The PDK used here is ASAP7 with modified .lib files: the timing, capacitance and power values were changed, while the .lef, .gds and wire RC files are unchanged. All results below are for the modified .lib, and differ from what the original PDK gives.

`config.mk`:
```
export PLATFORM = asap7
export DESIGN_NAME = riscv_lsu
export DESIGN_NICKNAME = d
export VERILOG_FILES = /design/src/rtl/riscv_pkg.sv /design/src/rtl/riscv_lsu_lane_align.sv /design/src/rtl/riscv_lsu.sv
export SDC_FILE = /design/constraint.sdc
export NUM_CORES = 1
export LEC_CHECK = 0
export ABC_AREA = 1
export BC_NLDM_LIB_FILES = /design/modified/asap7sc7p5t_AO_RVT_FF_nldm_211120.lib /design/modified/asap7sc7p5t_INVBUF_RVT_FF_nldm_220122.lib /design/modified/asap7sc7p5t_OA_RVT_FF_nldm_211120.lib /design/modified/asap7sc7p5t_SIMPLE_RVT_FF_nldm_211120.lib /design/modified/asap7sc7p5t_SEQ_RVT_FF_nldm_220123.lib
export BUFFER_PORTS_ARGS = -buffer_cell BUFx4_ASAP7_75t_R
export CAP_MARGIN = 15
export CORE_ASPECT_RATIO = 0.6
export CORE_MARGIN = 1
export CORE_UTILIZATION = 61
export CORNER = BC
export DETAILED_ROUTE_END_ITERATION = 10
export HOLD_SLACK_MARGIN = 6.0
export PLACE_DENSITY = 0.88
export RECOVER_POWER = 100
export SYNTH_ARGS = -nofsm -noshare
export SYNTH_HDL_FRONTEND = slang
export SYNTH_HIERARCHICAL = 1
export SYNTH_MINIMUM_KEEP_SIZE = 0
export SYNTH_SLANG_ARGS = --single-unit
```
`constraint.sdc`:
```
# times in ps, capacitances in fF
create_clock -name clk_i -period 615 [get_ports clk_i]
set_input_delay 61.5 -clock clk_i [delete_from_list [all_inputs] [get_ports clk_i]]
set_output_delay 61.5 -clock clk_i [all_outputs]
set_load 2 [all_outputs]
```
`src/rtl/riscv_pkg.sv`:
```
`default_nettype none
// ============================================================================
// Module   : riscv_pkg
// Purpose  : Shared types and constants for the load/store unit.
//            - mem_size_t  : access size encoding on req_size
//            - lsu_state_t : LSU control FSM state encoding
//            - lane_t      : 4 x 8-bit memory lanes, lane k = byte at addr+k
// Revision : 1.0 - initial release
// ============================================================================
package riscv_pkg;

    // Access size as presented on req_size. Encoding 3 is not a member and is
    // flagged as illegal by the alignment checker.
    typedef enum logic [1:0] {
        SIZE_B = 2'd0,
        SIZE_H = 2'd1,
        SIZE_W = 2'd2
    } mem_size_t;

    localparam logic [1:0] LSU_SIZE_ILLEGAL = 2'd3;

    typedef enum logic [1:0] {
        ST_IDLE    = 2'd0,
        ST_RD_WAIT = 2'd1,
        ST_WRITE   = 2'd2,
        ST_RESP    = 2'd3
    } lsu_state_t;

    // Packed so that lane_t[0] occupies bits [7:0]: little-endian word view.
    typedef logic [3:0][7:0] lane_t;

endpackage : riscv_pkg
`default_nettype wire

```
`src/rtl/riscv_lsu_lane_align.sv`:
```
`default_nettype none
// ============================================================================
// Module   : riscv_lsu_lane_align
// Purpose  : Purely combinational lane handling for the LSU.
//            - Misalignment / illegal-size check on an incoming request.
//            - Load extraction and sign/zero extension from the read lanes.
//            - Sub-word store merge of new byte(s) into the read lanes.
// Ports    : chk_offset_i/chk_size_i -> misaligned_o   (request check)
//            offset_i/size_i/unsigned_i/rlanes_i -> load_data_o
//            offset_i/size_i/wdata_i/rlanes_i    -> merged_o
// Revision : 1.0 - initial release
// ============================================================================
module riscv_lsu_lane_align
    import riscv_pkg::*;
(
    input  logic [1:0]  chk_offset_i,
    input  logic [1:0]  chk_size_i,
    output logic        misaligned_o,

    input  logic [1:0]  offset_i,
    input  logic [1:0]  size_i,
    input  logic        unsigned_i,
    input  logic [15:0] wdata_i,
    input  lane_t       rlanes_i,
    output logic [31:0] load_data_o,
    output lane_t       merged_o
);

    logic [7:0]  w_byte;
    logic [15:0] w_half;
    logic        w_sext;

    always_comb begin
        misaligned_o = (chk_size_i == LSU_SIZE_ILLEGAL)
                     | ((chk_size_i == SIZE_H) & chk_offset_i[0])
                     | ((chk_size_i == SIZE_W) & (chk_offset_i != 2'b00));
    end

    always_comb begin
        w_byte = rlanes_i[offset_i];
        // Halfwords are 2-byte aligned, so offset_i[1] selects the lane pair.
        w_half = {rlanes_i[{offset_i[1], 1'b1}], rlanes_i[{offset_i[1], 1'b0}]};
        w_sext = ~unsigned_i;

        load_data_o = rlanes_i;
        case (size_i)
            SIZE_B:  load_data_o = {{24{w_sext & w_byte[7]}}, w_byte};
            SIZE_H:  load_data_o = {{16{w_sext & w_half[15]}}, w_half};
            default: load_data_o = rlanes_i;
        endcase
    end

    // Only sub-word stores go through the merge; word stores bypass it.
    always_comb begin
        merged_o = rlanes_i;
        case (size_i)
            SIZE_B: merged_o[offset_i] = wdata_i[7:0];
            SIZE_H: begin
                merged_o[{offset_i[1], 1'b0}] = wdata_i[7:0];
                merged_o[{offset_i[1], 1'b1}] = wdata_i[15:8];
            end
            default: merged_o = rlanes_i;
        endcase
    end

endmodule : riscv_lsu_lane_align
`default_nettype wire

```
`src/rtl/riscv_lsu.sv`:
```
`default_nettype none
// ============================================================================
// Module   : riscv_lsu
// Purpose  : Load/store unit between the core request path and a byte-lane
//            data memory with a whole-word write enable. One request at a
//            time; sub-word stores are done as read-modify-write.
// Ports    : clk_i, rst_b_i (synchronous, active-high)
//            req_*_i / req_ready_o      : request handshake and fields
//            resp_valid_o, resp_rdata_o, resp_misaligned_o : completion
//            mem_addr_o, mem_data_in_o, mem_data_out_i, mem_write_en_o
// Revision : 1.0 - initial release
// ============================================================================
module riscv_lsu
    import riscv_pkg::*;
#(
    parameter int MEM_LATENCY = 1
) (
    input  logic        clk_i,
    input  logic        rst_b_i,

    input  logic        req_valid_i,
    output logic        req_ready_o,
    input  logic        req_we_i,
    input  logic [1:0]  req_size_i,
    input  logic        req_unsigned_i,
    input  logic [31:0] req_addr_i,
    input  logic [31:0] req_wdata_i,

    output logic        resp_valid_o,
    output logic [31:0] resp_rdata_o,
    output logic        resp_misaligned_o,

    output logic [31:0] mem_addr_o,
    output lane_t       mem_data_in_o,
    input  lane_t       mem_data_out_i,
    output logic        mem_write_en_o
);

    localparam int                 c_CNT_W = $clog2(MEM_LATENCY + 1);
    localparam logic [c_CNT_W-1:0] c_LAT   = c_CNT_W'(MEM_LATENCY);
    localparam logic [c_CNT_W-1:0] c_ONE   = c_CNT_W'(1);

    lsu_state_t         state_q, state_d;
    logic [c_CNT_W-1:0] cnt_q, cnt_d;

    // Registered request fields. Only the offset and the low halfword of the
    // store data are kept: word stores consume req_wdata_i at accept time.
    logic [1:0]         offset_q;
    logic [1:0]         size_q;
    logic               unsigned_q;
    logic               we_q;
    logic [15:0]        wdata_q;

    logic [31:0]        mem_addr_q;
    lane_t              mem_data_in_q;
    logic               mem_write_en_q;
    logic [31:0]        resp_rdata_q;
    logic               resp_misaligned_q;

    logic               w_accept;
    logic               w_misaligned;
    logic               w_sample;
    logic               w_word_store;
    logic [31:0]        w_load_data;
    lane_t              w_merged;

    riscv_lsu_lane_align u_lane_align (
        .chk_offset_i (req_addr_i[1:0]),
        .chk_size_i   (req_size_i),
        .misaligned_o (w_misaligned),
        .offset_i     (offset_q),
        .size_i       (size_q),
        .unsigned_i   (unsigned_q),
        .wdata_i      (wdata_q),
        .rlanes_i     (mem_data_out_i),
        .load_data_o  (w_load_data),
        .merged_o     (w_merged)
    );

    assign w_accept     = req_valid_i & req_ready_o;
    assign w_word_store = req_we_i & (req_size_i == SIZE_W);
    // Read data is valid at the end of the last RD_WAIT cycle.
    assign w_sample     = (state_q == ST_RD_WAIT) && (cnt_q == c_ONE);

    // ------------------------------------------------------------------
    // FSM: state register
    // ------------------------------------------------------------------
    always_ff @(posedge clk_i) begin
        if (rst_b_i) begin
            state_q <= ST_IDLE;
            cnt_q   <= '0;
        end else begin
            state_q <= state_d;
            cnt_q   <= cnt_d;
        end
    end

    // ------------------------------------------------------------------
    // FSM: next state
    // ------------------------------------------------------------------
    always_comb begin
        state_d = state_q;
        cnt_d   = cnt_q;
        case (state_q)
            ST_IDLE: begin
                if (w_accept) begin
                    if (w_misaligned) begin
                        state_d = ST_RESP;
                    end else if (w_word_store) begin
                        state_d = ST_WRITE;
                    end else begin
                        // Loads and sub-word stores both need the old word.
                        state_d = ST_RD_WAIT;
                        cnt_d   = c_LAT;
                    end
                end
            end
            ST_RD_WAIT: begin
                if (cnt_q == c_ONE) begin
                    state_d = we_q ? ST_WRITE : ST_RESP;
                end else begin
                    cnt_d = cnt_q - c_ONE;
                end
            end
            ST_WRITE: state_d = ST_RESP;
            ST_RESP:  state_d = ST_IDLE;
            default:  state_d = ST_IDLE;
        endcase
    end

    // ------------------------------------------------------------------
    // FSM: outputs
    // ------------------------------------------------------------------
    always_comb begin
        req_ready_o  = (state_q == ST_IDLE) & ~rst_b_i;
        resp_valid_o = (state_q == ST_RESP);
    end

    // ------------------------------------------------------------------
    // Request capture, memory interface and response registers
    // ------------------------------------------------------------------
    always_ff @(posedge clk_i) begin
        if (rst_b_i) begin
            offset_q          <= '0;
            size_q            <= '0;
            unsigned_q        <= 1'b0;
            we_q              <= 1'b0;
            wdata_q           <= '0;
            mem_addr_q        <= '0;
            mem_data_in_q     <= '0;
            mem_write_en_q    <= 1'b0;
            resp_rdata_q      <= '0;
            resp_misaligned_q <= 1'b0;
        end else begin
            // Registered strobe: high exactly for the cycle spent in WRITE.
            mem_write_en_q <= (state_d == ST_WRITE);

            if (w_accept) begin
                offset_q   <= req_addr_i[1:0];
                size_q     <= req_size_i;
                unsigned_q <= req_unsigned_i;
                we_q       <= req_we_i;
                wdata_q    <= req_wdata_i[15:0];
                if (w_misaligned) begin
                    // Rejected: memory-side outputs keep their last values.
                    resp_rdata_q      <= '0;
                    resp_misaligned_q <= 1'b1;
                end else begin
                    mem_addr_q <= {req_addr_i[31:2], 2'b00};
                    if (w_word_store) begin
                        mem_data_in_q <= req_wdata_i;
                    end
                end
            end

            if (w_sample) begin
                if (we_q) begin
                    mem_data_in_q <= w_merged;
                end else begin
                    resp_rdata_q      <= w_load_data;
                    resp_misaligned_q <= 1'b0;
                end
            end

            if (state_q == ST_WRITE) begin
                resp_rdata_q      <= '0;
                resp_misaligned_q <= 1'b0;
            end
        end
    end

    assign resp_rdata_o      = resp_rdata_q;
    assign resp_misaligned_o = resp_misaligned_q;
    assign mem_addr_o        = mem_addr_q;
    assign mem_data_in_o     = mem_data_in_q;
    assign mem_write_en_o    = mem_write_en_q;

endmodule : riscv_lsu
`default_nettype wire

```
`asap7_excerpts/config.mk`:
```
# From asap7/config.mk (excerpt)
# The design's config.mk overrides what is set with ?=.
export DONT_USE_CELLS          = *x1p*_ASAP7* *xp*_ASAP7*
export DONT_USE_CELLS          += SDF* ICG*
export IO_PLACER_H             ?= M4
export IO_PLACER_V             ?= M5
export PLACE_DENSITY ?= 0.60
export MIN_ROUTING_LAYER       ?= M2
export MIN_CLK_ROUTING_LAYER   ?= M4
export MAX_ROUTING_LAYER       ?= M7
```
`asap7_excerpts/tech.lef`:
```
# From asap7/lef/asap7_tech_1x_201209.lef (excerpt)
LAYER M2
  TYPE ROUTING ;
  DIRECTION HORIZONTAL ;
  WIDTH 0.018 ;
  PITCH 0.045 0.036 ;
END M2
LAYER M3
  TYPE ROUTING ;
  DIRECTION VERTICAL ;
  PITCH 0.036 ;
  WIDTH 0.018 ;
END M3
LAYER M4
  TYPE ROUTING ;
  DIRECTION HORIZONTAL ;
  PITCH 0.048 ;
  WIDTH 0.024 ;
END M4
LAYER M5
  TYPE ROUTING ;
  DIRECTION VERTICAL ;
  PITCH 0.048 ;
  WIDTH 0.024 ;
END M5
LAYER M6
  TYPE ROUTING ;
  DIRECTION HORIZONTAL ;
  PITCH 0.064 ;
  WIDTH 0.032 ;
END M6
LAYER M7
  TYPE ROUTING ;
  DIRECTION VERTICAL ;
  PITCH 0.064 ;
  WIDTH 0.032 ;
  TYPE ROUTING ;
  DIRECTION VERTICAL ;
END M7
# From asap7/lef/asap7sc7p5t_28_R_1x_220121a.lef (excerpt)
SITE asap7sc7p5t
  CLASS CORE ;
  SIZE 0.054 BY 0.270 ;
END asap7sc7p5t
```
`asap7_excerpts/setRC.tcl`:
```
# From asap7/setRC.tcl (excerpt)
# Resistance in kohm and capacitance in fF, per um of wire. Final timing uses extracted values instead.
set_layer_rc -layer M2 -resistance 4.62311E-02 -capacitance 1.84542E-01
set_layer_rc -layer M3 -resistance 3.63251E-02 -capacitance 1.53955E-01
set_layer_rc -layer M4 -resistance 2.03083E-02 -capacitance 1.89434E-01
set_layer_rc -layer M5 -resistance 1.93005E-02 -capacitance 1.71593E-01
set_layer_rc -layer M6 -resistance 1.18619E-02 -capacitance 1.76146E-01
set_layer_rc -layer M7 -resistance 1.25311E-02 -capacitance 1.47030E-01
set_wire_rc -signal -resistance 3.23151E-02 -capacitance 1.73323E-01
set_wire_rc -clock -resistance 5.13971E-02 -capacitance 1.44549E-01
```
`asap7_excerpts/modified/cells.lib`:
```
/* Modified .lib (not the original ASAP7 values) */
/* Excerpt of the modified library that the flow read. Cells: for some kinds of gate, the type with
   the most instances after synthesis. Some cells of the worst setup path after layout are included.
   Delay tables are given for some arcs of that path, cut to the rows and columns near its slews and
   loads. The other tables are samples, cut to their first index points. Units and nominal
   conditions, the same in each file, are given once. Everything else is left out. */
/* /design/modified/asap7sc7p5t_AO_RVT_FF_nldm_211120.lib (modified) */
library (asap7sc7p5t_AO_RVT_FF_nldm_211120) {
  delay_model : table_lookup;
  capacitive_load_unit (1,ff);
  leakage_power_unit : "1pW";
  time_unit : "1ps";
  voltage_unit : "1V";
  nom_voltage : 0.77;
  lu_table_template (delay_template_7x7_x1) {
    variable_1 : input_net_transition;
    variable_2 : total_output_net_capacitance;
  }
  cell (AO21x1_ASAP7_75t_R) {
    area : 0.08748;
    leakage_power () {
      value : 72.9934;
    }
    pin (Y) {
      direction : output;
      function : "(A1 * A2) + (B)";
      timing () {
        related_pin : "A1";
        timing_sense : positive_unate;
        timing_type : combinational;
        cell_rise (delay_template_7x7_x1) {
          index_1 ("5, 10, 20");
          index_2 ("0.72, 1.44, 2.88");
          values ( \
            "13.9052, 16.4704, 21.0651", \
            "14.8953, 17.4647, 22.0533", \
            "16.5346, 19.151, 23.7884" \
          );
        }
      }
    }
    pin (A1) {
      direction : input;
      capacitance : 0.570407;
    }
    pin (A2) {
      direction : input;
      capacitance : 0.583439;
    }
    pin (B) {
      direction : input;
      capacitance : 0.583706;
    }
  }
}
/* /design/modified/asap7sc7p5t_INVBUF_RVT_FF_nldm_220122.lib (modified) */
library (asap7sc7p5t_INVBUF_RVT_FF_nldm_211120) {
  lu_table_template (delay_template_7x7_x1) {
    variable_1 : input_net_transition;
    variable_2 : total_output_net_capacitance;
  }
  cell (BUFx2_ASAP7_75t_R) {
    area : 0.0729;
    leakage_power () {
      value : 82.6297;
    }
    pin (Y) {
      direction : output;
      function : "A";
    }
    pin (A) {
      direction : input;
      capacitance : 0.703991;
    }
  }
  cell (BUFx4_ASAP7_75t_R) {
    area : 0.10206;
    pin (Y) {
      direction : output;
      function : "A";
      timing () {
        related_pin : "A";
        timing_sense : positive_unate;
        timing_type : combinational;
        cell_fall (delay_template_7x7_x1) {
          index_1 ("5, 10, 20");
          index_2 ("2.88, 5.76");
          values ( \
            "23.3052, 26.4603", \
            "25.1571, 28.37", \
            "29.4237, 32.6178" \
          );
        }
      }
    }
    pin (A) {
      direction : input;
      capacitance : 0.709999;
    }
  }
  cell (INVx1_ASAP7_75t_R) {
    area : 0.04374;
    leakage_power () {
      value : 45.9888;
    }
    pin (Y) {
      direction : output;
      function : "!A";
      timing () {
        related_pin : "A";
        timing_sense : negative_unate;
        timing_type : combinational;
        cell_rise (delay_template_7x7_x1) {
          index_1 ("5, 10, 20");
          index_2 ("23.04, 46.08");
          values ( \
            "53.6002, 104.208", \
            "54.9202, 105.602", \
            "57.7527, 108.408" \
          );
        }
      }
    }
    pin (A) {
      direction : input;
      capacitance : 0.854645;
    }
  }
}
/* /design/modified/asap7sc7p5t_OA_RVT_FF_nldm_211120.lib (modified) */
library (asap7sc7p5t_OA_RVT_FF_nldm_211120) {
  lu_table_template (delay_template_7x7_x1) {
    variable_1 : input_net_transition;
    variable_2 : total_output_net_capacitance;
  }
  power_lut_template (power_template_7x7_x1) {
    variable_1 : input_transition_time;
    variable_2 : total_output_net_capacitance;
  }
  cell (OA21x2_ASAP7_75t_R) {
    area : 0.10206;
    leakage_power () {
      value : 152.727;
    }
    pin (Y) {
      direction : output;
      function : "(A1 * B) + (A2 * B)";
      timing () {
        related_pin : "A1";
        timing_sense : positive_unate;
        timing_type : combinational;
        cell_rise (delay_template_7x7_x1) {
          index_1 ("5, 10");
          index_2 ("1.44, 2.88, 5.76");
          values ( \
            "11.3617, 13.2, 16.3488", \
            "12.4233, 14.262, 17.4084" \
          );
        }
      }
      internal_power () {
        related_pin : "B";
        when : "(!A1 * A2)";
        rise_power (power_template_7x7_x1) {
          index_1 ("5, 10");
          index_2 ("1.44, 2.88, 5.76");
          values ( \
            "0.28743, 0.300732, 0.315554", \
            "0.27962, 0.292039, 0.307649" \
          );
        }
      }
    }
    pin (A1) {
      direction : input;
      capacitance : 0.791497;
    }
    pin (A2) {
      direction : input;
      capacitance : 0.830067;
    }
    pin (B) {
      direction : input;
      capacitance : 0.814491;
    }
  }
}
/* /design/modified/asap7sc7p5t_SIMPLE_RVT_FF_nldm_211120.lib (modified) */
library (asap7sc7p5t_SIMPLE_RVT_FF_nldm_250407) {
  lu_table_template (delay_template_7x7) {
    variable_1 : input_net_transition;
    variable_2 : total_output_net_capacitance;
  }
  power_lut_template (power_template_7x7) {
    variable_1 : input_transition_time;
    variable_2 : total_output_net_capacitance;
  }
  cell (AND2x2_ASAP7_75t_R) {
    area : 0.08748;
    pin (Y) {
      direction : output;
      function : "(A * B)";
      timing () {
        related_pin : "B";
        timing_sense : positive_unate;
        timing_type : combinational;
        cell_rise (delay_template_7x7) {
          index_1 ("10, 20, 40");
          index_2 ("1.44, 2.88, 5.76");
          values ( \
            "11.3653, 13.1406, 16.216", \
            "13.2585, 15.033, 18.1229", \
            "15.762, 17.5723, 20.6981" \
          );
        }
      }
    }
    pin (A) {
      direction : input;
      capacitance : 0.492008;
    }
    pin (B) {
      direction : input;
      capacitance : 0.502;
    }
  }
  cell (AND3x1_ASAP7_75t_R) {
    area : 0.08748;
    cell_leakage_power : 80.6029;
    leakage_power () {
      value : 80.6029;
    }
    pin (Y) {
      direction : output;
      function : "(A * B * C)";
    }
    pin (A) {
      direction : input;
      capacitance : 0.56839;
    }
    pin (B) {
      direction : input;
      capacitance : 0.532829;
    }
    pin (C) {
      direction : input;
      capacitance : 0.561513;
    }
  }
  cell (NAND2x1_ASAP7_75t_R) {
    area : 0.08748;
    cell_leakage_power : 67.9112;
    leakage_power () {
      value : 67.9112;
    }
    pin (Y) {
      direction : output;
      function : "(!A) + (!B)";
      timing () {
        related_pin : "B";
        timing_sense : negative_unate;
        timing_type : combinational;
        cell_rise (delay_template_7x7) {
          index_1 ("160, 320");
          index_2 ("0.72, 1.44, 2.88");
          values ( \
            "23.0089, 28.5276, 37.5534", \
            "33.955, 41.2591, 52.9803" \
          );
        }
      }
      internal_power () {
        related_pin : "B";
        rise_power (power_template_7x7) {
          index_1 ("5, 10, 20");
          index_2 ("0.72, 1.44, 2.88");
          values ( \
            "0.248632, 0.271836, 0.293066", \
            "0.226767, 0.246899, 0.270314", \
            "0.219037, 0.231081, 0.247237" \
          );
        }
      }
    }
    pin (A) {
      direction : input;
      capacitance : 0.906343;
    }
    pin (B) {
      direction : input;
      capacitance : 0.907662;
    }
  }
  cell (NOR2x1_ASAP7_75t_R) {
    area : 0.08748;
    cell_leakage_power : 62.3871;
    leakage_power () {
      value : 62.3871;
    }
    pin (Y) {
      direction : output;
      function : "(!A * !B)";
      timing () {
        related_pin : "A";
        timing_sense : negative_unate;
        timing_type : combinational;
        cell_rise (delay_template_7x7) {
          index_1 ("5, 10");
          index_2 ("0.72, 1.44, 2.88");
          values ( \
            "8.44325, 10.794, 15.3917", \
            "9.95984, 12.3856, 17.0063" \
          );
        }
      }
    }
    pin (A) {
      direction : input;
      capacitance : 1.30733;
    }
    pin (B) {
      direction : input;
      capacitance : 1.32503;
    }
  }
  cell (OR2x2_ASAP7_75t_R) {
    area : 0.08748;
    cell_leakage_power : 187.966;
    leakage_power () {
      value : 187.966;
    }
    pin (Y) {
      direction : output;
      function : "(A) + (B)";
      timing () {
        related_pin : "A";
        timing_sense : positive_unate;
        timing_type : combinational;
        cell_rise (delay_template_7x7) {
          index_1 ("5, 10");
          index_2 ("1.44, 2.88, 5.76");
          values ( \
            "17.2833, 20.1332, 25.1572", \
            "19.1717, 22.0143, 27.0476" \
          );
        }
      }
    }
    pin (A) {
      direction : input;
      capacitance : 0.711908;
    }
    pin (B) {
      direction : input;
      capacitance : 0.709332;
    }
  }
  cell (TIELOx1_ASAP7_75t_R) {
    area : 0.04374;
    cell_leakage_power : 1.17726;
    leakage_power () {
      value : 1.17726;
    }
    pin (L) {
      direction : output;
      function : "0";
    }
  }
}
/* /design/modified/asap7sc7p5t_SEQ_RVT_FF_nldm_220123.lib (modified) */
library (asap7sc7p5t_SEQ_RVT_FF_nldm_220123) {
  lu_table_template (delay_template_7x7) {
    variable_1 : input_net_transition;
    variable_2 : total_output_net_capacitance;
  }
  power_lut_template (passive_power_template_7x1) {
    variable_1 : input_transition_time;
  }
  cell (DFFHQNx1_ASAP7_75t_R) {
    area : 0.2916;
    leakage_power () {
      value : 257.694;
    }
    pin (QN) {
      direction : output;
      function : "IQN";
      timing () {
        related_pin : "CLK";
        timing_sense : non_unate;
        timing_type : rising_edge;
        cell_rise (delay_template_7x7) {
          index_1 ("5, 10, 20");
          index_2 ("0.72, 1.44");
          values ( \
            "42.1936, 46.3577", \
            "44.1598, 48.2741", \
            "47.3646, 51.5312" \
          );
        }
      }
    }
    pin (CLK) {
      direction : input;
      capacitance : 0.595091;
      internal_power () {
        when : "(!D * !QN)";
        fall_power (passive_power_template_7x1) {
          index_1 ("5, 10");
          values ( \
            "0.766435, 0.760248" \
          );
        }
      }
    }
    pin (D) {
      direction : input;
      capacitance : 0.708339;
    }
    ff (IQN,IQNN) {
      clocked_on : "CLK";
      next_state : "!D";
    }
  }
}
```
# results with the modified .lib
== Word-level counts from Yosys, hierarchy flattened ==
Index checks and enable logic that the tools add are counted.

* Add/sub/neg operators: 1
* Magnitude comparators: 6
* Equality and inequality tests: 11
* Muxes and demuxes: 41
* Bitwise operators: 12
* Reductions and logical operators: 11

{| class="wikitable"
|+ Operators by type and width
! operator !! count
|-
| 32-bit two-way mux || 9
|-
| 32-bit case mux with 2 select lines || 2
|-
| 32-bit bitwise mux || 3
|-
| 8-bit two-way mux || 8
|-
| 8-bit binary-select mux with 2-bit select || 1
|-
| 8-bit demux with 1-bit select || 2
|-
| 8-bit demux with 2-bit select || 1
|-
| 2-bit equality test, second input constant || 5
|-
| 2-bit by 3-bit < comparator with 1-bit output, second input constant || 3
|-
| 1-bit two-way mux || 9
|-
| 2-bit two-way mux || 4
|-
| 2-bit case mux with 4 select lines || 1
|-
| 1-bit bitwise AND || 7
|-
| 2-bit by 1-bit equality test with 1-bit output, second input constant || 3
|-
| 2-bit by 1-bit >= comparator with 1-bit output, second input constant || 3
|-
| 2-bit != test, second input constant || 3
|-
| 1-bit logical AND || 4
|-
| 2-bit logical NOT || 2
|-
| 4-bit AND reduction || 1
|-
| 2-bit nonzero test || 2
|-
| 1-bit NOT || 3
|-
| 1-bit OR || 2
|-
| 1-bit case mux with 2 select lines || 1
|-
| 2-bit AND reduction || 1
|-
| 2 further kinds || 2
|}

* Flip-flop bits (word level): 121
* Input port bits: 103
* Output and inout bits: 100
* Logic and storage cells: 97

== Logic depth before layout (Yosys ltp) ==
* Depth in word-level cells: 9
* Mapped depth: 13
* Depth with buffers taken out: 11

== By module ==
The synthesis kept the hierarchy.

{| class="wikitable"
|+ Modules (own cells, without submodules)
! module !! instances !! cells an instance !! area an instance (sq um) !! seq. area each (sq um)
|-
| riscv_lsu || 1 || 719 || 85.001 || 35.284
|-
| riscv_lsu_lane_align || 1 || 412 || 38.827 || 0.000
|}

== Worst setup path before layout ==
Ideal clock, no wire load.

* Path kind: register -> register
* Start: reg offset_q[0]
* End: reg mem_data_in_q (netlist bit mem_data_in_o[19])
* Setup time: 18.4 ps
* Arrival: 217.7 ps
* Required time: 596.6 ps
* Slack: 378.9 ps
* Stages on the path, launching flop included: 14
* Buffers on the path: 2
* Clock period less this slack: 236.1 ps
* Cells stage by stage: DFFHQNx1 INVx1 BUFx3 INVx1 NAND2x2 INVx3 BUFx3 OAI21x1 AO21x1 NAND2x1 AND3x1 AOI21x1 NAND2x1 AND2x4

{| class="wikitable"
|+ RTL lines
! what !! RTL line !! source
|-
| start, declared || riscv_lsu.sv:48 || <nowiki>logic [1:0] offset_q;</nowiki>
|-
| start signal, assigned || riscv_lsu.sv:159 || <nowiki>offset_q <= req_addr_i[1:0];</nowiki>
|-
| end signal, assigned || riscv_lsu.sv:171 || <nowiki>mem_data_in_q <= req_wdata_i;</nowiki>
|-
| end signal, assigned || riscv_lsu.sv:178 || <nowiki>mem_data_in_q <= w_merged;</nowiki>
|-
| end, declared || riscv_lsu.sv:55 || <nowiki>lane_t mem_data_in_q;</nowiki>
|}

== Worst setup path in the final report ==
* Start: in rst_b_i
* End: reg mem_addr_q[6], in the netlist mem_addr_o[6]

* Word-level cells in the longest chain between the ends: 4

{| class="wikitable"
|+ Ends and longest elaborated chain
! what !! RTL line !! source
|-
| start, declared || riscv_lsu.sv:19 || <nowiki>input logic rst_b_i,</nowiki>
|-
| 1-bit NOT || riscv_lsu.sv:135 || <nowiki>req_ready_o = (state_q == ST_IDLE) & ~rst_b_i;</nowiki>
|-
| 1-bit bitwise AND || riscv_lsu.sv:135 ||
|-
| 1-bit bitwise AND || riscv_lsu.sv:80 || <nowiki>assign w_accept = req_valid_i & req_ready_o;</nowiki>
|-
| 2-bit AND reduction (no source line) || - ||
|-
| end signal, assigned || riscv_lsu.sv:169 || <nowiki>mem_addr_q <= {req_addr_i[31:2], 2'b00};</nowiki>
|-
| end, declared || riscv_lsu.sv:54 || <nowiki>logic [31:0] mem_addr_q;</nowiki>
|}

Several ways; a longest one is shown, not always the timed one.
A chain may end at the register's enable or synchronous reset.

== Cells and area after synthesis, for the excerpt's cell types ==
{| class="wikitable"
|+ Cells by type
! cell type !! count !! total area (sq um)
|-
| INVx1 || 188 || 8.223
|-
| OA21x2 || 179 || 18.269
|-
| NAND2x1 || 161 || 14.084
|-
| DFFHQNx1 || 121 || 35.284
|-
| AND3x1 || 98 || 8.573
|-
| AND2x2 || 68 || 5.949
|-
| AO21x1 || 68 || 5.949
|-
| BUFx2 || 48 || 3.499
|-
| NOR2x1 || 10 || 0.875
|-
| OR2x2 || 2 || 0.175
|-
| TIELOx1 || 1 || 0.044
|-
| types not in the excerpt (17) || 187 || 22.905
|-
| all cells || 1131 || 123.828
|}

== Slew, load and delay along the final worst setup path ==
With extracted wires. A load is pins plus wire; the timer also models wire resistance, so a delay can differ from the table's value at that load.

* Path kind: input -> register
* Arrival at the input port: 61.5 ps

{| class="wikitable"
|+ Arcs
! cell type !! timing arc !! transitions !! input wire delay (ps) !! input transition (ps) !! output load (fF) !! arc delay (ps)
|-
| BUFx2 || A to Y || fall to fall || 0.1 || 0.2 || 0.85 || 13.4
|-
| BUFx4 || A to Y || fall to fall || 0.1 || 6.7 || 2.93 || 23.9
|-
| INVx1 || A to Y || fall to rise || 0.2 || 11.5 || 48.81 || 107.2
|-
| AND4x1 || A to Y || rise to rise || 5.8 || 261.8 || 31.88 || 91.6
|-
| NAND2x1 || B to Y || rise to fall || 1.2 || 147.6 || 58.36 || 142.0
|-
| NAND2x1 || B to Y || fall to rise || 15.6 || 270.4 || 0.59 || 29.3
|-
| AND2x2 || B to Y || rise to rise || 0.0 || 32.1 || 0.82 || 14.0
|}

* Arrival: 506.0 ps
* Required time: 684.5 ps
* Slack: 178.4 ps

# results with the modified .lib
==> summary.md <==
| Metric | Value |
|---|---|
| Outcome | complete, but fails checks |
| Failing checks | capacitance limit, slew limit |
| Seq/Total Area, Yosys | around 28% |
| Number of vias per cell | slightly above 7 |
| DR WL M4 | around 470 µm |
| Internal reg-to-reg setup slack | approximately 180 ps |
| Flops & latches, synth | ~120 |
| CP Capture Point | mem_addr_o[6] |
| First-pass GRT wire length | about 4700 µm |
| Final Cycle Share | 71.0% |
| Layout area overhead | 20.4% |
| Port bufs | 200 |
| Hold Buf Count CTS | between 60 and 70 |
| Synth Cell Area | 124 µm² |
| Post-Route WL | approximately 3000 µm |
| Starting Density | a little over three fifths |
| Max-cap violations | 2 |
| Sequential Area | approximately 35 µm² |
| Synthesis Warnings | 33 |
| Max VDD drop | roughly 3900 µV |
| Clock Tree Buf Depth | 2 |
| Leak Pwr | about 0.13 µW |
| CTS H-tree depth | 4 |
| Final net count | between 1,000 and 1,500 |
| Gr usage total | about 14% |
| Power Density | ~7700 nW/µm² |
| CTS root buf | BUFx4 |
| ANT cells | 0 |
| Filler cells | roughly 970 |
| R2r worst-path depth | 9 |
| Worst Hold Class | input port to flop |
| Area of the die | between 200 and 300 µm² |
| Post-Syn Area per Cell | roughly 0.11 µm² |
| Number of DRC markers in iteration 0 | 254 |
| Post-Synthesis Cells | between 1,000 and 1,500 |
| Final min period | about 440 ps |
| DR vias | about 10,000 |
| Reg-to-reg endpoint | mem_data_in_o[2] |
| Setup crit start | rst_b_i |
| DR WL M3 | approximately 1300 µm |
| Ports | slightly above 200 |
| HPWL after DPL | 2250 µm |
| Core Rows | 40 |
| Crit-path max FO | 60 |
| Drt pass-1 iters | 4 |
| RSZ-0062 raised after global routing | no |
| Slew @ Worst Pin | ~340 ps |
| Relative slew slack | -5.09% |
| Reg clk slew, reported paths | roughly 16 ps |
| CTS tree | done |
| Post-detailed-route count of antenna-violating nets | 0 |
| Worst Path Required | ~680 ps |
| R2R Path Start | offset_q[1] |
| Multi-input logic area | between 70 and 80 µm² |
| GR Overflow Total | 0 |
| Final hold viol count | 0 |
| WL M2 | 1110 µm |
| Fmax | roughly 2300 MHz |
| Resized Gates After CTS | 0 |
| Critical path endpoint category | flop |
| Worst setup slack after layout | 178 ps |
| Vias in the first global route | a little over 9,000 |
| Die Ht | ~13 µm |
| Final TNS setup | 0 ps |
| Final setup fails | 0 |
| Skew-Pair Late Insertion Delay | around 85 ps |
| Largest net degree at the start of global routing | approximately 60 |
| DR top layer | M6 |
| Final Wtd Congestion | around 0.63 |
| Clock Skew | around 5.5 ps |
| Drt wl/cell | 2.13 µm |
| CTS Buf Count | 17 |
| Fraction of layout instances using a drive strength above 1 | a little over two fifths |
| DRC | 0 |
| Die extent in x | 20.4 µm |
| CTS sink count | around 120 |
| Slew Limit Fails | 61 |
| WP data arrival | around 500 ps |
| Yosys cell types | 28 |
| Crit Path Category | input port to flop |
| DP Worst Slack | 265 ps |
| Post-CTS setup buffers | 0 |
| CP Launch Type | input port |
| CORE AREA | between 150 and 200 µm² |
==> power breakdown <==
group / total (µW) / internal [µW] / switching [µW]
clock network: 449 / 287 / 163
registers: 343 / 335 / 8.05
logic: 357 / 184 / 173
==> worst min-delay path by stage <==
stage                      startpoint                end  cells past startpoint
floorplan           resp_misaligned_o  resp_misaligned_o                      2
global placement    resp_misaligned_o  resp_misaligned_o                      2
detailed placement  resp_misaligned_o  resp_misaligned_o                      2
CTS                    req_wdata_i[1]         wdata_q[1]                      4
global route                  rst_b_i     mem_addr_o[31]                      4
finish                 req_wdata_i[1]         wdata_q[1]                      4
==> cell type report <==
| cell class | count | area share [%] |
|---|---|---|
| multi-input cells | 732 | 48.2 |
| flip-flops and latches | 121 | 23.7 |
| repair buffers | 271 | 17.3 |
| inverters | 194 | 5.75 |
| clock buffers | 21 | 2.76 |
| well taps | 80 | 1.57 |
| clock inverters | 11 | 0.636 |
| tie cells | 2 | 0.0587 |
==> metal layers <==
metal	track usage (%)	vias to the layer above
M7	0	-
M6	0	0
M5	3.62	2
M4	5.70	156
M3	24.9	884
M2	33.6	5274
M1	-	4034
==> worst max-delay path: stages <==
cell	delay, ps
BUFx2	13
BUFx4	24
INVx1	107
AND4x1	92
NAND2x1	142
NAND2x1	29
AND2x2	14
==> cells by family (layout without fill, tap and decap cells) <==
kind of cell	Yosys count	count (layout)	synth area share [%]
AOI/OAI and AO/OA	368	368	31.3
buffers and inverters	277	497	13.2
DFF	121	121	28.5
other	1	2	0.0353
and+or+nand+nor	364	364	26.9
==> synth_stat cells <==
library cell  number  share of area (%)
NAND2x2            8               0.94
TIELOx1            1              0.035
BUFx2             48                2.8
AND2x4            10                1.2
BUFx12f            3               0.64
BUFx3             20                1.4
NOR2x1            10               0.71
OA211x2            4               0.38
OAI22x1            6               0.71
INVx1            188                6.6
AOI22x1            5               0.59
AOI21x1           15                1.4
INVx2              2              0.094
DFFHQNx1         121                 28
AO21x1            68                4.8
AND2x2            68                4.8
INVx4              1              0.071
OA22x2             5               0.59
NAND2x1          161                 11
OA21x2           179                 15
AND4x2             1              0.094
NAND3x1            6               0.78
AND3x1            98                6.9
BUFx6f             9                1.1
OR2x2              2               0.14
INVx3              3               0.18
BUFx4f             3               0.28
OAI21x1           86                8.1
==> cells in the final DEF, fill, tap and decap left out, types with 10 or more instances in the layout <==
cell / count
BUFx10: 16
AND2x2: 68
BUFx2: 69
AO21x1: 68
NAND2x1: 165
AOI21x1: 15
DFFHQNx1: 121
BUFx4: 201
OA21x2: 179
NOR2x1: 10
OAI21x1: 86
AND2x4: 10
AND3x1: 98
INVx1: 191
==> state kept, by name, indices dropped and copies added, names as in the netlist, 2 cells and up <==
signal         flops
offset_q           2
wdata_q           16
mem_data_in_o     32
state_q            2
size_q             2
resp_rdata_o      32
mem_addr_o        30
==> metrics by stage <==
stage	instance area (µm²)	instances	power [µW]	hold WS (ps)	util (%)
5_1_grt	149	1432	1170	6.45	75.2
6_report	149	1432	1150	10.7	75.2
3_3_place_gp	139	1332	686	47.3	70.2
3_5_place_dp	139	1333	689	47.5	70.3
2_1_floorplan	124	1132	634	45.8	-
4_1_cts	149	1432	1140	8.45	75.3
Note: power is estimated with default switching activity, not from simulation.
